[src/rtl/uart_receiver.sv]
// UART receive stage: 2-flop synchroniser, PRESCALE-times oversampling with
// a 3-sample majority vote, LSB-first deserialiser with parity/stop checking.
module uart_receiver #(
  parameter int DATA_WIDTH = 8,
  parameter int PRESCALE   = 8
) (
  input  logic                  clk,
  input  logic                  reset,
  input  logic                  serial_data_in,
  input  logic                  parity_enable,
  input  logic                  parity_type,
  output logic [DATA_WIDTH-1:0] parallel_data,
  output logic                  data_valid,
  output logic                  parity_error,
  output logic                  stop_error,
  output logic                  busy
);

  localparam int CW = (PRESCALE > 1) ? $clog2(PRESCALE) : 1;
  localparam int BW = (DATA_WIDTH > 1) ? $clog2(DATA_WIDTH) : 1;
  localparam logic [CW-1:0] C_S0  = CW'(PRESCALE / 2 - 1);
  localparam logic [CW-1:0] C_S1  = CW'(PRESCALE / 2);
  localparam logic [CW-1:0] C_DEC = CW'(PRESCALE / 2 + 1);
  localparam logic [CW-1:0] C_END = CW'(PRESCALE - 1);
  localparam logic [BW-1:0] B_LAST = BW'(DATA_WIDTH - 1);

  typedef enum logic [2:0] {
    S_IDLE,
    S_START,
    S_DATA,
    S_PARITY,
    S_STOP,
    S_WAIT_HIGH
  } state_t;

  function automatic logic maj3(input logic a, input logic b, input logic c);
    return (a & b) | (a & c) | (b & c);
  endfunction

  state_t                r_state;
  state_t                w_next;
  logic                  r_sync1;
  logic                  r_rx_s;
  logic [CW-1:0]         r_cnt;
  logic [BW-1:0]         r_bit;
  logic [DATA_WIDTH-1:0] r_shift;
  logic                  r_s0;
  logic                  r_s1;
  logic                  r_par_en;
  logic                  r_par_type;
  logic                  r_par_err;
  logic [DATA_WIDTH-1:0] r_data;
  logic                  r_valid;
  logic                  r_perr;
  logic                  r_serr;

  logic w_decide;
  logic w_bit_end;
  logic w_vote;
  logic w_exp_par;

  assign w_decide  = (r_cnt == C_DEC);
  assign w_bit_end = (r_cnt == C_END);
  assign w_vote    = maj3(r_s0, r_s1, r_rx_s);
  assign w_exp_par = r_par_type ? ~^r_shift : ^r_shift;

  // Synchroniser idles high so reset never looks like a start bit
  always_ff @(posedge clk) begin
    if (reset) begin
      r_sync1 <= 1'b1;
      r_rx_s  <= 1'b1;
    end else begin
      r_sync1 <= serial_data_in;
      r_rx_s  <= r_sync1;
    end
  end

  always_ff @(posedge clk) begin
    if (reset) r_state <= S_IDLE;
    else       r_state <= w_next;
  end

  always_comb begin
    w_next = r_state;
    case (r_state)
      S_IDLE:      if (!r_rx_s) w_next = S_START;
      S_START: begin
        if (w_decide && w_vote) w_next = S_IDLE;
        else if (w_bit_end)     w_next = S_DATA;
      end
      S_DATA:      if (w_bit_end && (r_bit == B_LAST)) w_next = r_par_en ? S_PARITY : S_STOP;
      S_PARITY:    if (w_bit_end) w_next = S_STOP;
      // Leave half a bit early so a back-to-back start bit is not missed
      S_STOP:      if (w_decide) w_next = w_vote ? S_IDLE : S_WAIT_HIGH;
      S_WAIT_HIGH: if (r_rx_s) w_next = S_IDLE;
      default:     w_next = S_IDLE;
    endcase
  end

  always_ff @(posedge clk) begin
    if (reset) begin
      r_cnt      <= '0;
      r_bit      <= '0;
      r_shift    <= '0;
      r_s0       <= 1'b1;
      r_s1       <= 1'b1;
      r_par_en   <= 1'b0;
      r_par_type <= 1'b0;
      r_par_err  <= 1'b0;
      r_data     <= '0;
      r_valid    <= 1'b0;
      r_perr     <= 1'b0;
      r_serr     <= 1'b0;
    end else begin
      r_valid <= 1'b0;
      if ((r_state == S_IDLE) || w_bit_end) r_cnt <= '0;
      else                                  r_cnt <= r_cnt + 1'b1;
      if (r_cnt == C_S0) r_s0 <= r_rx_s;
      if (r_cnt == C_S1) r_s1 <= r_rx_s;

      case (r_state)
        S_IDLE: begin
          if (!r_rx_s) begin
            r_par_en   <= parity_enable;
            r_par_type <= parity_type;
            r_par_err  <= 1'b0;
          end
        end
        S_START: r_bit <= '0;
        S_DATA: begin
          if (w_decide)  r_shift <= {w_vote, r_shift[DATA_WIDTH-1:1]};
          if (w_bit_end) r_bit   <= r_bit + 1'b1;
        end
        S_PARITY: if (w_decide) r_par_err <= (w_vote != w_exp_par);
        S_STOP: begin
          if (w_decide) begin
            r_data  <= r_shift;
            r_perr  <= r_par_err;
            r_serr  <= ~w_vote;
            r_valid <= 1'b1;
          end
        end
        default: ;
      endcase
    end
  end

  assign parallel_data = r_data;
  assign data_valid    = r_valid;
  assign parity_error  = r_perr;
  assign stop_error    = r_serr;
  assign busy          = (r_state == S_START) || (r_state == S_DATA) ||
                         (r_state == S_PARITY) || (r_state == S_STOP);

endmodule
[config.mk]
export PLATFORM = asap7
export DESIGN_NAME = uart_receiver
export DESIGN_NICKNAME = d
export VERILOG_FILES = /design/src/rtl/uart_receiver.sv
export SDC_FILE = /design/constraint.sdc
export NUM_CORES = 1
export LEC_CHECK = 0
export BUFFER_PORTS_ARGS = -buffer_cell BUFx4_ASAP7_75t_R
export CAP_MARGIN = 15
export CORE_ASPECT_RATIO = 0.6
export CORE_MARGIN = 1
export CORE_UTILIZATION = 39
export CORNER = WC
export CTS_CLUSTER_DIAMETER = 50
export DETAILED_ROUTE_END_ITERATION = 16
export PLACE_DENSITY = 0.58
export SETUP_SLACK_MARGIN = 10.0
export SYNTH_ARGS = -nofsm -noshare
export SYNTH_HDL_FRONTEND = slang
export SYNTH_SLANG_ARGS = --single-unit
export TNS_END_PERCENT = 1
[constraint.sdc]
# times in ps, capacitances in fF
create_clock -name clk -period 371 [get_ports clk]
set_input_delay 37.1 -clock clk [delete_from_list [all_inputs] [get_ports clk]]
set_output_delay 37.1 -clock clk [all_outputs]
set_load 1 [all_outputs]
==> impl_results.html, run 1 <==
<table>
<tr><th>Metric</th><th>Value</th></tr>
<tr><th colspan="2">Outcome</th></tr>
<tr><td>Outcome</td><td>finished with violations</td></tr>
<tr><td>Violated checks</td><td>setup timing</td></tr>
<tr><th colspan="2">Route</th></tr>
<tr><td>Via count of the routed design</td><td>1806</td></tr>
<tr><td>Antenna-violating nets left</td><td>0</td></tr>
<tr><td>Number of detailed-route iterations in the first pass</td><td>2</td></tr>
<tr><td>DRC viols</td><td>0</td></tr>
<tr><td>Via-per-instance ratio</td><td>between 6 and 7</td></tr>
<tr><td>Iteration-0 DRC count of the detailed router</td><td>48</td></tr>
<tr><td>WL final</td><td>between 400 and 500 microns</td></tr>
<tr><td>Wirelength per Cell</td><td>1.54 microns</td></tr>
<tr><th colspan="2">Finish</th></tr>
<tr><td>Fraction of final layout cells sized beyond drive strength 1</td><td>0.480</td></tr>
<tr><td>Filler Cells Inserted</td><td>~340</td></tr>
<tr><td>Fin cells</td><td>about 300</td></tr>
<tr><td>Layout overhead on the synthesized area</td><td>19.7%</td></tr>
<tr><td>Antenna cell count</td><td>0</td></tr>
<tr><td>Net count, final</td><td>around 250</td></tr>
<tr><th colspan="2">Yosys</th></tr>
<tr><td>Synthesized instance count</td><td>about 220</td></tr>
<tr><td>Most used flip-flop cell after synthesis</td><td>DFFHQNx1_ASAP7_75t_R</td></tr>
<tr><td>Async set or reset register ratio after synthesis</td><td>0</td></tr>
<tr><td>Cell area after synthesis</td><td>around 27 sq um</td></tr>
<tr><td>Average instance area after synthesis</td><td>0.125 sq um</td></tr>
<tr><td>Synth Net Count</td><td>between 200 and 250</td></tr>
<tr><td>Distinct cells, synth</td><td>27</td></tr>
<tr><td>Yosys warning total</td><td>1</td></tr>
<tr><td>Total of flip-flops plus latches after synthesis</td><td>35</td></tr>
<tr><td>Sequential cell area fraction in the yosys report</td><td>0.380</td></tr>
<tr><th colspan="2">Clock network</th></tr>
<tr><td>Longest Clk Path Bufs</td><td>2</td></tr>
<tr><td>Total clock sinks</td><td>35</td></tr>
<tr><td>CTS H-tree depth</td><td>2</td></tr>
<tr><td>Source-to-sink clock delay at the later pin of the worst-skew pair</td><td>80 ps</td></tr>
<tr><td>TritonCTS buffer count</td><td>5</td></tr>
<tr><td>Root buf cell</td><td>BUFx4_ASAP7_75t_R</td></tr>
<tr><td>Clock transition at the registers of the reported paths</td><td>34 ps</td></tr>
<tr><td>TritonCTS clock tree</td><td>built</td></tr>
<tr><th colspan="2">STA</th></tr>
<tr><td>Upper clock frequency limit</td><td>2.65 GHz</td></tr>
<tr><td>Setup repair after global routing missed its margin</td><td>yes</td></tr>
<tr><td>Rel. slew slack</td><td>0.772</td></tr>
<tr><td>Final max-slew violation count</td><td>0</td></tr>
<tr><td>Final setup violation count</td><td>5</td></tr>
<tr><td>Total Neg Setup Slack</td><td>-19.9 ps</td></tr>
<tr><td>Minimum period implied by the final worst setup slack</td><td>approximately 380 ps</td></tr>
<tr><td>Final period util</td><td>1.02</td></tr>
<tr><td>Post-Route Hold Slack</td><td>roughly 9.1 ps</td></tr>
<tr><td>Final WS setup</td><td>-6.14 ps</td></tr>
<tr><td>Actual slew at the worst max-slew pin</td><td>~73 ps</td></tr>
<tr><td>Worst Clk Skew</td><td>5.43 ps</td></tr>
<tr><td>Final-report hold violation count</td><td>0</td></tr>
<tr><th colspan="2">Power and ir drop</th></tr>
<tr><td>Sw Share</td><td>0.294</td></tr>
<tr><td>Comb pwr share</td><td>0.421</td></tr>
<tr><td>Register share of total power</td><td>0.329</td></tr>
<tr><td>Worst VDD drop</td><td>between 6000 and 7000 uV</td></tr>
<tr><td>Switching power summed over all nets</td><td>about 0.000092 W</td></tr>
<tr><td>Total power</td><td>0.000313 W</td></tr>
<tr><td>Power density over the cells</td><td>about 10000 nW/um^2</td></tr>
<tr><td>Leak pwr</td><td>between 400 and 500 nW</td></tr>
<tr><td>Clock network power share</td><td>0.251</td></tr>
<tr><td>Total internal power</td><td>0.000220 W</td></tr>
<tr><th colspan="2">Floorplanning</th></tr>
<tr><td>Initial standard-cell utilization of the core</td><td>0.405</td></tr>
<tr><td>Vert. Die Dim</td><td>about 8.4 microns</td></tr>
<tr><td>Area of the core</td><td>approximately 66 sq um</td></tr>
<tr><td>Die ar.</td><td>about 110 sq um</td></tr>
<tr><td>Std cell rows</td><td>23</td></tr>
<tr><td>Die X-Extent</td><td>12.7 microns</td></tr>
<tr><td>Number of top-level pins</td><td>17</td></tr>
<tr><th colspan="2">Critical path</th></tr>
<tr><td>Kind of capture point of the worst setup path</td><td>flip-flop</td></tr>
<tr><td>Buffering stage count on the worst path with inverters included</td><td>1</td></tr>
<tr><td>CP Max Fanout</td><td>4</td></tr>
<tr><td>Worst path arrival time</td><td>437 ps</td></tr>
<tr><td>Depth of the most critical reg-to-reg path</td><td>6</td></tr>
<tr><td>Maximum single-stage delay on the critical path</td><td>between 90 and 100 ps</td></tr>
<tr><td>Cell family with the largest share of critical-path delay</td><td>flip-flops</td></tr>
<tr><td>CP cell instances</td><td>XNOR2x2, OR3x1, AO32x1, BUFx3, NOR3x1, OA211x2</td></tr>
<tr><td>Type of element launching the critical path</td><td>flip-flop</td></tr>
<tr><td>End of the worst register-to-register path</td><td>r_state[2]</td></tr>
<tr><td>Type of the setup path with the least slack</td><td>reg -&gt; reg</td></tr>
<tr><td>Cell with the largest stage delay on the worst path</td><td>DFFHQNx1_ASAP7_75t_R</td></tr>
<tr><td>Critical register-to-register path startpoint</td><td>r_cnt[1]</td></tr>
<tr><td>Data required time of the worst path</td><td>around 430 ps</td></tr>
<tr><td>Worst R2R Setup Slack</td><td>-6 ps</td></tr>
<tr><th colspan="2">Global route</th></tr>
<tr><td>Via count of the first global-routing pass</td><td>around 1600</td></tr>
<tr><td>Largest net degree at the start of global routing</td><td>21</td></tr>
<tr><td>Global routing usage summed across all routing layers</td><td>0.0554</td></tr>
<tr><td>First-pass GRT wire length</td><td>750 microns</td></tr>
<tr><td>Overflow left after global routing</td><td>0</td></tr>
<tr><th colspan="2">Hold path</th></tr>
<tr><td>End point of the most critical hold path</td><td>r_s0</td></tr>
<tr><td>Number of cells traversed by the worst hold path</td><td>2</td></tr>
<tr><td>Startpoint of the lowest-slack hold path</td><td>reset</td></tr>
<tr><td>Worst min-delay path class</td><td>in -&gt; reg</td></tr>
<tr><th colspan="2">Placement</th></tr>
<tr><td>Worst-case setup slack after placement</td><td>-11.2 ps</td></tr>
<tr><td>Weighted congestion at the end of routability-driven global placement</td><td>0.571</td></tr>
<tr><td>Estimated wirelength of the detail-placed design</td><td>roughly 340 microns</td></tr>
<tr><td>DP Cell Count</td><td>280</td></tr>
<tr><td>Number of port buffers</td><td>16</td></tr>
<tr><th colspan="2">Run</th></tr>
<tr><td>Count of maximum capacitance violations</td><td>0</td></tr>
</table>
## sequential cells by signal, summed over array words and instances (netlist names)
name and flops:
r_sync1 1, parallel_data 8, r_rx_s 1, r_par_err 1, r_s1 1, r_bit 3
data_valid 1, r_s0 1, r_cnt 3, r_shift 8, r_par_type 1, stop_error 1
parity_error 1, r_par_en 1, r_state 3
## synthesized netlist by cell type, types with 3 or more instances
master,instances,area (sq um)
DFFHQNx1_ASAP7_75t_R,35,10.2
BUFx2_ASAP7_75t_R,28,2.04
INVx1_ASAP7_75t_R,26,1.14
NAND2x1_ASAP7_75t_R,24,2.10
OA211x2_ASAP7_75t_R,24,2.80
OR3x1_ASAP7_75t_R,11,0.962
XNOR2x2_ASAP7_75t_R,11,1.76
AND3x1_ASAP7_75t_R,7,0.612
AO21x1_ASAP7_75t_R,7,0.612
NOR2x1_ASAP7_75t_R,7,0.612
AND2x2_ASAP7_75t_R,4,0.350
OA21x2_ASAP7_75t_R,4,0.408
OR2x2_ASAP7_75t_R,4,0.350
NOR3x1_ASAP7_75t_R,3,0.481
OR5x1_ASAP7_75t_R,3,0.350
## metal layers
metal / part of all wire / vias up / wire, microns / GRT usage
M6: 0 / 0 / 0 / 0
M4: 0.069 / 12 / 31 / 0.0199
M7: 0 / - / 0 / 0
M3: 0.36 / 72 / 162 / 0.0787
M2: 0.54 / 963 / 246 / 0.154
M5: 0.024 / 0 / 11 / 0.0212
M1: - / 759 / - / -
## area by class of cell
type / count / area (sq um) / area share
inverters: 26 / 1.14 / 0.0353
multi-input cells: 122 / 13.2 / 0.409
repair buffers: 57 / 5.15 / 0.160
flip-flops and latches: 35 / 10.2 / 0.317
clock buffers: 8 / 1.18 / 0.0367
well taps: 46 / 1.34 / 0.0417
## kinds of logic after synthesis
family,share of synthesized area
fa+ha+maj,0.00488
simple gates,0.245
xor+xnor,0.0775
flops,0.380
compound gates,0.157
buf+inv,0.136
## power by group through the flow
stage	Combinational (W)	Clock (W)	Sequential, W
after floorplan	0.0000890	0	0.000106
after global placement	0.000116	0	0.000106
after detailed placement	0.000115	0	0.000106
after CTS	0.000126	0.0000797	0.000103
after global routing	0.000137	0.0000830	0.000103
final	0.000132	0.0000784	0.000103
## what timing repair did
item	4_1_cts	5_1_grt
cloned	0	0
setup buffers	4	0
setup endpoints to repair	11	26
pin swaps	14	7
endpoints found under the hold margin	2	0
hold buffers	2	0
gates resized for setup	7	6
## worst max-delay path by stage
stage | start | end | slack, ps | cells past startpoint
finish | r_cnt[1] | r_state[2] | -6 | 6
global route | r_cnt[1] | r_state[2] | -18 | 6
CTS | r_state[2] | r_state[0] | -10 | 7
detailed placement | r_state[2] | r_state[0] | -11 | 7
global placement | r_state[2] | r_state[0] | -9 | 7
floorplan | r_cnt[1] | r_state[1] | -44 | 7
## cell usage in the layout, fill, tap and decap left out, types with 6 or more instances in the layout
cell type and count:
AND3x1_ASAP7_75t_R 7, OA211x2_ASAP7_75t_R 24, BUFx4_ASAP7_75t_R 20, AO21x1_ASAP7_75t_R 7
BUFx6f_ASAP7_75t_R 6, BUFx2_ASAP7_75t_R 28, BUFx3_ASAP7_75t_R 8, NAND2x1_ASAP7_75t_R 23
DFFHQNx1_ASAP7_75t_R 35, OR3x1_ASAP7_75t_R 11, XNOR2x2_ASAP7_75t_R 11, INVx1_ASAP7_75t_R 26
NOR2x1_ASAP7_75t_R 7
## per-stage QoR
step | util | cell area [sq um]
2_1_floorplan | - | 26.9
3_3_place_gp | 0.455 | 30.2
3_5_place_dp | 0.455 | 30.2
4_1_cts | 0.483 | 32.1
5_1_grt | 0.485 | 32.2
6_report | 0.485 | 32.2
No activity file was read; power rests on OpenSTA's default activity.
==> run 2, diff against run 1 <==
==> constraint.sdc (replaced) <==
# times in ps, capacitances in fF
create_clock -name clk -period 371 [get_ports clk]
set_input_delay 55.65 -clock clk [delete_from_list [all_inputs] [get_ports clk]]
set_output_delay 55.65 -clock clk [all_outputs]
set_load 1 [all_outputs]
==> run 2 against run 1 <==
The flow still finishes with violations (setup timing). Critical endpoint unchanged. First-iteration DRC count down 17%. Hold slack better by 1.8 ps. Register-to-register slack worse by 5 ps. Via count up 0.78%. Critical path depth down 1. Core utilization down 0.44 points. Sequential share of layout area up 0.29 points.
==> impl_results.html, run 2 (synthesis gave the netlist of run 1 again) <==
<table>
<tr><th>Metric</th><th>Value</th></tr>
<tr><th colspan="2">STA</th></tr>
<tr><td>Final setup violation count</td><td>6</td></tr>
<tr><td>Rel. slew slack</td><td>0.761</td></tr>
<tr><td>Final period util</td><td>1.03</td></tr>
<tr><td>Upper clock frequency limit</td><td>approximately 2.6 GHz</td></tr>
<tr><td>Worst Clk Skew</td><td>about 4.7 ps</td></tr>
<tr><td>Minimum period implied by the final worst setup slack</td><td>383 ps</td></tr>
<tr><td>Setup repair after global routing missed its margin</td><td>yes</td></tr>
<tr><td>Final max-slew violation count</td><td>0</td></tr>
<tr><td>Final WS setup</td><td>-11.6 ps</td></tr>
<tr><td>Actual slew at the worst max-slew pin</td><td>76.6 ps</td></tr>
<tr><td>Final-report hold violation count</td><td>0</td></tr>
<tr><th colspan="2">Route</th></tr>
<tr><td>Iteration-0 DRC count of the detailed router</td><td>40</td></tr>
<tr><td>Wirelength per Cell</td><td>about 1.5 microns</td></tr>
<tr><td>Antenna-violating nets left</td><td>0</td></tr>
<tr><td>Number of detailed-route iterations in the first pass</td><td>4</td></tr>
<tr><td>Via count of the routed design</td><td>approximately 1800</td></tr>
<tr><td>Total M3 wirelength after detailed routing</td><td>162 microns</td></tr>
<tr><td>Routed M2 length</td><td>242 microns</td></tr>
<tr><td>DR WL M4</td><td>around 35 microns</td></tr>
<tr><td>WL final</td><td>between 400 and 500 microns</td></tr>
<tr><td>DRC viols</td><td>0</td></tr>
<tr><td>Via-per-instance ratio</td><td>approximately 6.2</td></tr>
<tr><th colspan="2">Floorplanning</th></tr>
<tr><td>Vert. Die Dim</td><td>between 8 and 9 microns</td></tr>
<tr><td>Die ar.</td><td>107 sq um</td></tr>
<tr><td>Die X-Extent</td><td>12.7 microns</td></tr>
<tr><td>Number of top-level pins</td><td>17</td></tr>
<tr><td>Area of the core</td><td>roughly 66 sq um</td></tr>
<tr><td>Std cell rows</td><td>23</td></tr>
<tr><td>Initial standard-cell utilization of the core</td><td>0.405</td></tr>
<tr><th colspan="2">Global route</th></tr>
<tr><td>Overflow left after global routing</td><td>0</td></tr>
<tr><td>Largest net degree at the start of global routing</td><td>21</td></tr>
<tr><td>First-pass GRT wire length</td><td>around 770 microns</td></tr>
<tr><td>Global routing usage summed across all routing layers</td><td>0.0572</td></tr>
<tr><td>Via count of the first global-routing pass</td><td>about 1700</td></tr>
<tr><th colspan="2">Outcome</th></tr>
<tr><td>Violated checks</td><td>setup timing</td></tr>
<tr><td>Outcome</td><td>finished with violations</td></tr>
<tr><th colspan="2">Clock network</th></tr>
<tr><td>CTS H-tree depth</td><td>2</td></tr>
<tr><td>Total clock sinks</td><td>35</td></tr>
<tr><td>Longest Clk Path Bufs</td><td>2</td></tr>
<tr><td>Source-to-sink clock delay at the later pin of the worst-skew pair</td><td>~80 ps</td></tr>
<tr><td>Clock transition at the registers of the reported paths</td><td>between 30 and 40 ps</td></tr>
<tr><td>TritonCTS buffer count</td><td>5</td></tr>
<tr><td>TritonCTS clock tree</td><td>built</td></tr>
<tr><td>Root buf cell</td><td>BUFx4_ASAP7_75t_R</td></tr>
<tr><th colspan="2">Finish</th></tr>
<tr><td>Area of the multi-input gates</td><td>~13 sq um</td></tr>
<tr><td>Commonest cells after routing, fill and taps aside</td><td>DFFHQNx1_ASAP7_75t_R, BUFx2_ASAP7_75t_R, INVx1_ASAP7_75t_R</td></tr>
<tr><td>Fraction of final layout cells sized beyond drive strength 1</td><td>0.488</td></tr>
<tr><td>Antenna cell count</td><td>0</td></tr>
<tr><td>Layout overhead on the synthesized area</td><td>18.7%</td></tr>
<tr><td>Register cell area after layout</td><td>around 10 sq um</td></tr>
<tr><td>Net count, final</td><td>252</td></tr>
<tr><td>Filler Cells Inserted</td><td>between 300 and 400</td></tr>
<tr><td>Most common library cell in the layout ignoring fill and taps</td><td>DFFHQNx1_ASAP7_75t_R</td></tr>
<tr><td>Fin cells</td><td>294</td></tr>
<tr><th colspan="2">Placement</th></tr>
<tr><td>DP Cell Count</td><td>between 200 and 300</td></tr>
<tr><td>Weighted congestion at the end of routability-driven global placement</td><td>approximately 0.57</td></tr>
<tr><td>Number of port buffers</td><td>16</td></tr>
<tr><td>Worst-case setup slack after placement</td><td>-11.4 ps</td></tr>
<tr><td>Estimated wirelength of the detail-placed design</td><td>347 microns</td></tr>
<tr><th colspan="2">Hold path</th></tr>
<tr><td>Startpoint of the lowest-slack hold path</td><td>reset</td></tr>
<tr><td>Number of cells traversed by the worst hold path</td><td>2</td></tr>
<tr><td>End point of the most critical hold path</td><td>r_bit[0]</td></tr>
<tr><td>Worst min-delay path class</td><td>in -&gt; reg</td></tr>
<tr><th colspan="2">Critical path</th></tr>
<tr><td>CP Max Fanout</td><td>4</td></tr>
<tr><td>Critical register-to-register path startpoint</td><td>r_cnt[1]</td></tr>
<tr><td>Worst R2R Setup Slack</td><td>-12 ps</td></tr>
<tr><td>Kind of capture point of the worst setup path</td><td>flip-flop</td></tr>
<tr><td>Type of element launching the critical path</td><td>flip-flop</td></tr>
<tr><td>Worst path arrival time</td><td>between 400 and 500 ps</td></tr>
<tr><td>Depth of the most critical reg-to-reg path</td><td>5</td></tr>
<tr><td>End of the worst register-to-register path</td><td>r_state[2]</td></tr>
<tr><td>Data required time of the worst path</td><td>about 450 ps</td></tr>
<tr><td>Type of the setup path with the least slack</td><td>reg -&gt; reg</td></tr>
<tr><th colspan="2">Power and ir drop</th></tr>
<tr><td>Leak pwr</td><td>474 nW</td></tr>
<tr><td>Worst VDD drop</td><td>around 6700 uV</td></tr>
<tr><td>Power density over the cells</td><td>9280 nW/um^2</td></tr>
<tr><th colspan="2">Run</th></tr>
<tr><td>Count of maximum capacitance violations</td><td>0</td></tr>
</table>
==> run 2: cell types whose count changed in the layout (fill, tap and decap cells not counted) <==
cell                delta
BUFx6f_ASAP7_75t_R     -1
BUFx10_ASAP7_75t_R     +1
NOR2x2_ASAP7_75t_R     +1
INVx2_ASAP7_75t_R      +1
NOR2x1_ASAP7_75t_R     -1
BUFx24_ASAP7_75t_R     -1
BUFx4f_ASAP7_75t_R     -2
INVx1_ASAP7_75t_R      -1
BUFx2_ASAP7_75t_R      +1
BUFx3_ASAP7_75t_R      +2
==> run 2: layer usage <==
layer	vias up	GRT usage	share of wire
M7	-	0	0
M6	0	0	0
M5	0	0.0187	0.027
M4	16	0.0210	0.077
M3	70	0.0826	0.36
M2	975	0.159	0.54
M1	759	-	-
==> run 2: cell type report <==
class / count / share of cell area
Multi-Input combinational cell: 122 / 0.415
Sequential cell: 35 / 0.320
Timing Repair Buffer: 57 / 0.160
Tap cell: 46 / 0.0420
Inverter: 26 / 0.0361
Clock buffer: 8 / 0.0270
==> run 2: per-stage QoR <==
stage | instance area [sq um] | TNS (ps) | util | hold WS (ps) | power [W]
2_1_floorplan | 26.9 | -670 | - | 67.4 | 0.000195
3_3_place_gp | 30.2 | -24.9 | 0.455 | 68.0 | 0.000222
3_5_place_dp | 30.2 | -49.4 | 0.455 | 69.1 | 0.000221
4_1_cts | 31.8 | -34.1 | 0.479 | 10.8 | 0.000296
5_1_grt | 31.9 | -118 | 0.480 | 9.74 | 0.000306
6_report | 31.9 | -32.1 | 0.480 | 10.9 | 0.000296
==> run 2: worst max-delay path, stage by stage, from the launching register on <==
cell and delay, ps:
DFFHQNx1_ASAP7_75t_R 99, XNOR2x2_ASAP7_75t_R 63, OR3x1_ASAP7_75t_R 41, AO32x1_ASAP7_75t_R 56, OR5x1_ASAP7_75t_R 61, OA211x2_ASAP7_75t_R 58
==> run 2: where the power goes <==
part | leakage [nW] | internal [W] | total [W] | switching (W)
logic | 368 | 0.0000745 | 0.000132 | 0.0000575
registers | 92.0 | 0.0000981 | 0.000103 | 0.00000441
clock network | 14.4 | 0.0000319 | 0.0000611 | 0.0000292
==> run 2: timing repair <==
| action | CTS | global route |
|---|---|---|
| pin swaps | 15 | 7 |
| setup buffers | 5 | 1 |
| gates cloned | 0 | 0 |
| hold buffers | 0 | 0 |
| resized for setup | 12 | 1 |
| setup endpoints to repair | 13 | 26 |
==> run 2: worst max-delay path by stage <==
stage	start	to	slack [ps]	cells after the start
floorplan	r_cnt[1]	r_state[1]	-44	7
global placement	r_state[2]	r_state[0]	-9	7
detailed placement	r_state[2]	r_state[0]	-11	7
CTS	r_state[1]	busy	-11	5
global route	r_state[1]	busy	-20	5
finish	r_cnt[1]	r_state[2]	-12	5
==> run 3, diff against run 2 <==
--- a/config.mk
+++ b/config.mk
@@ -9,11 +9,11 @@
 export CAP_MARGIN = 15
 export CORE_ASPECT_RATIO = 0.6
 export CORE_MARGIN = 1
-export CORE_UTILIZATION = 39
+export CORE_UTILIZATION = 53
 export CORNER = WC
 export CTS_CLUSTER_DIAMETER = 50
 export DETAILED_ROUTE_END_ITERATION = 16
-export PLACE_DENSITY = 0.58
+export PLACE_DENSITY = 0.75
 export SETUP_SLACK_MARGIN = 10.0
 export SYNTH_ARGS = -nofsm -noshare
 export SYNTH_HDL_FRONTEND = slang
==> run 3 against run 2 <==
The run still ends with setup timing unresolved. Sequential power is essentially flat. Routed wire length up 4.0%. Critical path depth rose by 1. Die area fell by 22%. Total power fell by 7.0%. Combinational power down 7%. Critical path type unchanged. Critical endpoint unchanged. Largest cell class unchanged.
==> impl_results.html, run 3 (synthesis gave the netlist of run 1 again) <==
<table>
<tr><th>Metric</th><th>Value</th></tr>
<tr><th colspan="2">Clock network</th></tr>
<tr><td>Clock transition at the registers of the reported paths</td><td>between 50 and 60 ps</td></tr>
<tr><td>Source-to-sink clock delay at the later pin of the worst-skew pair</td><td>approximately 80 ps</td></tr>
<tr><td>Root buf cell</td><td>BUFx2_ASAP7_75t_R</td></tr>
<tr><td>CTS H-tree depth</td><td>2</td></tr>
<tr><td>Total clock sinks</td><td>35</td></tr>
<tr><td>TritonCTS buffer count</td><td>5</td></tr>
<tr><td>Longest Clk Path Bufs</td><td>2</td></tr>
<tr><td>TritonCTS clock tree</td><td>built</td></tr>
<tr><th colspan="2">Power and ir drop</th></tr>
<tr><td>Worst VDD drop</td><td>around 4200 uV</td></tr>
<tr><td>Power density over the cells</td><td>approximately 9000 nW/um^2</td></tr>
<tr><td>Total power</td><td>about 0.00028 W</td></tr>
<tr><td>Leak pwr</td><td>~450 nW</td></tr>
<tr><th colspan="2">Global route</th></tr>
<tr><td>Global routing usage summed across all routing layers</td><td>0.0733</td></tr>
<tr><td>Via count of the first global-routing pass</td><td>about 1700</td></tr>
<tr><td>First-pass GRT wire length</td><td>774 microns</td></tr>
<tr><td>Largest net degree at the start of global routing</td><td>21</td></tr>
<tr><td>Overflow left after global routing</td><td>0</td></tr>
<tr><th colspan="2">STA</th></tr>
<tr><td>Upper clock frequency limit</td><td>roughly 2.5 GHz</td></tr>
<tr><td>Rel. slew slack</td><td>0.668</td></tr>
<tr><td>Final WS setup</td><td>-21.2 ps</td></tr>
<tr><td>Post-Route Hold Slack</td><td>between 15 and 20 ps</td></tr>
<tr><td>Worst Clk Skew</td><td>roughly 7.6 ps</td></tr>
<tr><td>Final setup violation count</td><td>10</td></tr>
<tr><td>Final period util</td><td>1.06</td></tr>
<tr><td>Final max-slew violation count</td><td>0</td></tr>
<tr><td>Final-report hold violation count</td><td>0</td></tr>
<tr><td>Actual slew at the worst max-slew pin</td><td>106 ps</td></tr>
<tr><td>Setup repair after global routing missed its margin</td><td>yes</td></tr>
<tr><td>Minimum period implied by the final worst setup slack</td><td>roughly 400 ps</td></tr>
<tr><th colspan="2">Route</th></tr>
<tr><td>Antenna-violating nets left</td><td>0</td></tr>
<tr><td>Number of detailed-route iterations in the first pass</td><td>4</td></tr>
<tr><td>Iteration-0 DRC count of the detailed router</td><td>44</td></tr>
<tr><td>Wirelength per Cell</td><td>about 1.7 microns</td></tr>
<tr><td>WL final</td><td>roughly 470 microns</td></tr>
<tr><td>Routed M2 length</td><td>about 200 microns</td></tr>
<tr><td>Via-per-instance ratio</td><td>6.65</td></tr>
<tr><td>Via count of the routed design</td><td>between 1500 and 2000</td></tr>
<tr><td>DR WL M4</td><td>63 microns</td></tr>
<tr><td>DRC viols</td><td>0</td></tr>
<tr><td>Total M3 wirelength after detailed routing</td><td>197 microns</td></tr>
<tr><th colspan="2">Critical path</th></tr>
<tr><td>Kind of capture point of the worst setup path</td><td>flip-flop</td></tr>
<tr><td>Worst path arrival time</td><td>about 460 ps</td></tr>
<tr><td>Worst R2R Setup Slack</td><td>-21 ps</td></tr>
<tr><td>Critical register-to-register path startpoint</td><td>r_cnt[1]</td></tr>
<tr><td>Data required time of the worst path</td><td>436 ps</td></tr>
<tr><td>Type of the setup path with the least slack</td><td>reg -&gt; reg</td></tr>
<tr><td>Depth of the most critical reg-to-reg path</td><td>6</td></tr>
<tr><td>CP Max Fanout</td><td>4</td></tr>
<tr><td>Maximum single-stage delay on the critical path</td><td>106 ps</td></tr>
<tr><td>CP cell instances</td><td>XNOR2x2, OR3x1, AO32x1, BUFx3, NOR3x1, OA211x2</td></tr>
<tr><td>End of the worst register-to-register path</td><td>r_state[2]</td></tr>
<tr><td>Cell with the largest stage delay on the worst path</td><td>DFFHQNx1_ASAP7_75t_R</td></tr>
<tr><td>Type of element launching the critical path</td><td>flip-flop</td></tr>
<tr><th colspan="2">Run</th></tr>
<tr><td>Count of maximum capacitance violations</td><td>0</td></tr>
<tr><th colspan="2">Floorplanning</th></tr>
<tr><td>Area of the core</td><td>49.3 sq um</td></tr>
<tr><td>Vert. Die Dim</td><td>between 7 and 8 microns</td></tr>
<tr><td>Die X-Extent</td><td>about 11 microns</td></tr>
<tr><td>Std cell rows</td><td>20</td></tr>
<tr><td>Initial standard-cell utilization of the core</td><td>0.546</td></tr>
<tr><td>Number of top-level pins</td><td>17</td></tr>
<tr><td>Die ar.</td><td>about 84 sq um</td></tr>
<tr><th colspan="2">Placement</th></tr>
<tr><td>Estimated wirelength of the detail-placed design</td><td>~360 microns</td></tr>
<tr><td>Number of port buffers</td><td>16</td></tr>
<tr><td>Weighted congestion at the end of routability-driven global placement</td><td>roughly 0.56</td></tr>
<tr><td>Worst-case setup slack after placement</td><td>-16.5 ps</td></tr>
<tr><th colspan="2">Hold path</th></tr>
<tr><td>Worst min-delay path class</td><td>in -&gt; reg</td></tr>
<tr><td>Startpoint of the lowest-slack hold path</td><td>serial_data_in</td></tr>
<tr><td>End point of the most critical hold path</td><td>r_sync1</td></tr>
<tr><td>Number of cells traversed by the worst hold path</td><td>2</td></tr>
<tr><th colspan="2">Finish</th></tr>
<tr><td>Fraction of final layout cells sized beyond drive strength 1</td><td>0.464</td></tr>
<tr><td>Filler Cells Inserted</td><td>between 200 and 300</td></tr>
<tr><td>Antenna cell count</td><td>0</td></tr>
<tr><td>Commonest cells after routing, fill and taps aside</td><td>DFFHQNx1_ASAP7_75t_R, INVx1_ASAP7_75t_R, BUFx2_ASAP7_75t_R</td></tr>
<tr><td>Net count, final</td><td>approximately 240</td></tr>
<tr><td>Layout overhead on the synthesized area</td><td>14.5%</td></tr>
<tr><td>Most common library cell in the layout ignoring fill and taps</td><td>DFFHQNx1_ASAP7_75t_R</td></tr>
<tr><th colspan="2">Outcome</th></tr>
<tr><td>Violated checks</td><td>setup timing</td></tr>
<tr><td>Outcome</td><td>finished with violations</td></tr>
</table>
## run 3: layer usage
layer / vias up / global-route usage / part of all wire
M1: 737 / - / -
M4: 27 / 0.0453 / 0.13
M6: 0 / 0 / 0
M3: 131 / 0.123 / 0.42
M2: 947 / 0.174 / 0.42
M5: 0 / 0.0211 / 0.028
M7: - / 0 / 0
## run 3: per-stage QoR
stage | setup TNS (ps) | utilization | std cells | instance area [sq um]
floorplan | -670 | - | 215 | 26.9
finish | -104 | 0.625 | 277 | 30.8
detailed placement | -63.9 | 0.595 | 265 | 29.3
global placement | -5.83 | 0.595 | 265 | 29.3
global route | -150 | 0.625 | 277 | 30.8
CTS | -69.0 | 0.622 | 276 | 30.7
## run 3: what timing repair did
item	in CTS	in global routing
hold buffers	0	1
setup buffers	3	0
endpoints found under the setup margin	15	21
gates resized for setup	8	3
hold endpoints to repair	0	1
pin swaps	8	12
gates cloned	0	0
## run 3: power breakdown
| group | internal (W) | switching, W |
|---|---|---|
| Clock | 0.0000204 | 0.0000289 |
| Combinational | 0.0000662 | 0.0000569 |
| Sequential | 0.0000977 | 0.00000480 |
| Total | 0.000184 | 0.0000906 |
## run 3: worst max path at each step
| stage | from | end | slack (ps) | depth (start not counted) |
|---|---|---|---|---|
| 2_1_floorplan | r_cnt[1] | r_state[1] | -44 | 7 |
| 3_3_place_gp | r_cnt[1] | r_state[2] | -3 | 6 |
| 3_5_place_dp | r_cnt[1] | r_state[1] | -16 | 6 |
| 4_1_cts | r_cnt[1] | r_state[1] | -15 | 6 |
| 5_1_grt | r_cnt[1] | r_state[2] | -25 | 6 |
| 6_report | r_cnt[1] | r_state[2] | -21 | 6 |
## run 3: critical path, delay by kind of cell, from the launching register on
kind / cells / cell delay, ps
flops: 1 / 106
compound gates: 2 / 100
simple gates: 2 / 72
xor+xnor: 1 / 63
buf+inv: 1 / 36
## run 3: layout make-up
cell class / count / area (sq um) / share of cell area
Multi-Input combinational cell: 122 / 13.3 / 0.430
Timing Repair Buffer: 46 / 4.36 / 0.142
Sequential cell: 35 / 10.2 / 0.331
Tap cell: 40 / 1.17 / 0.0379
Clock buffer: 8 / 0.671 / 0.0218
Inverter: 26 / 1.14 / 0.0369
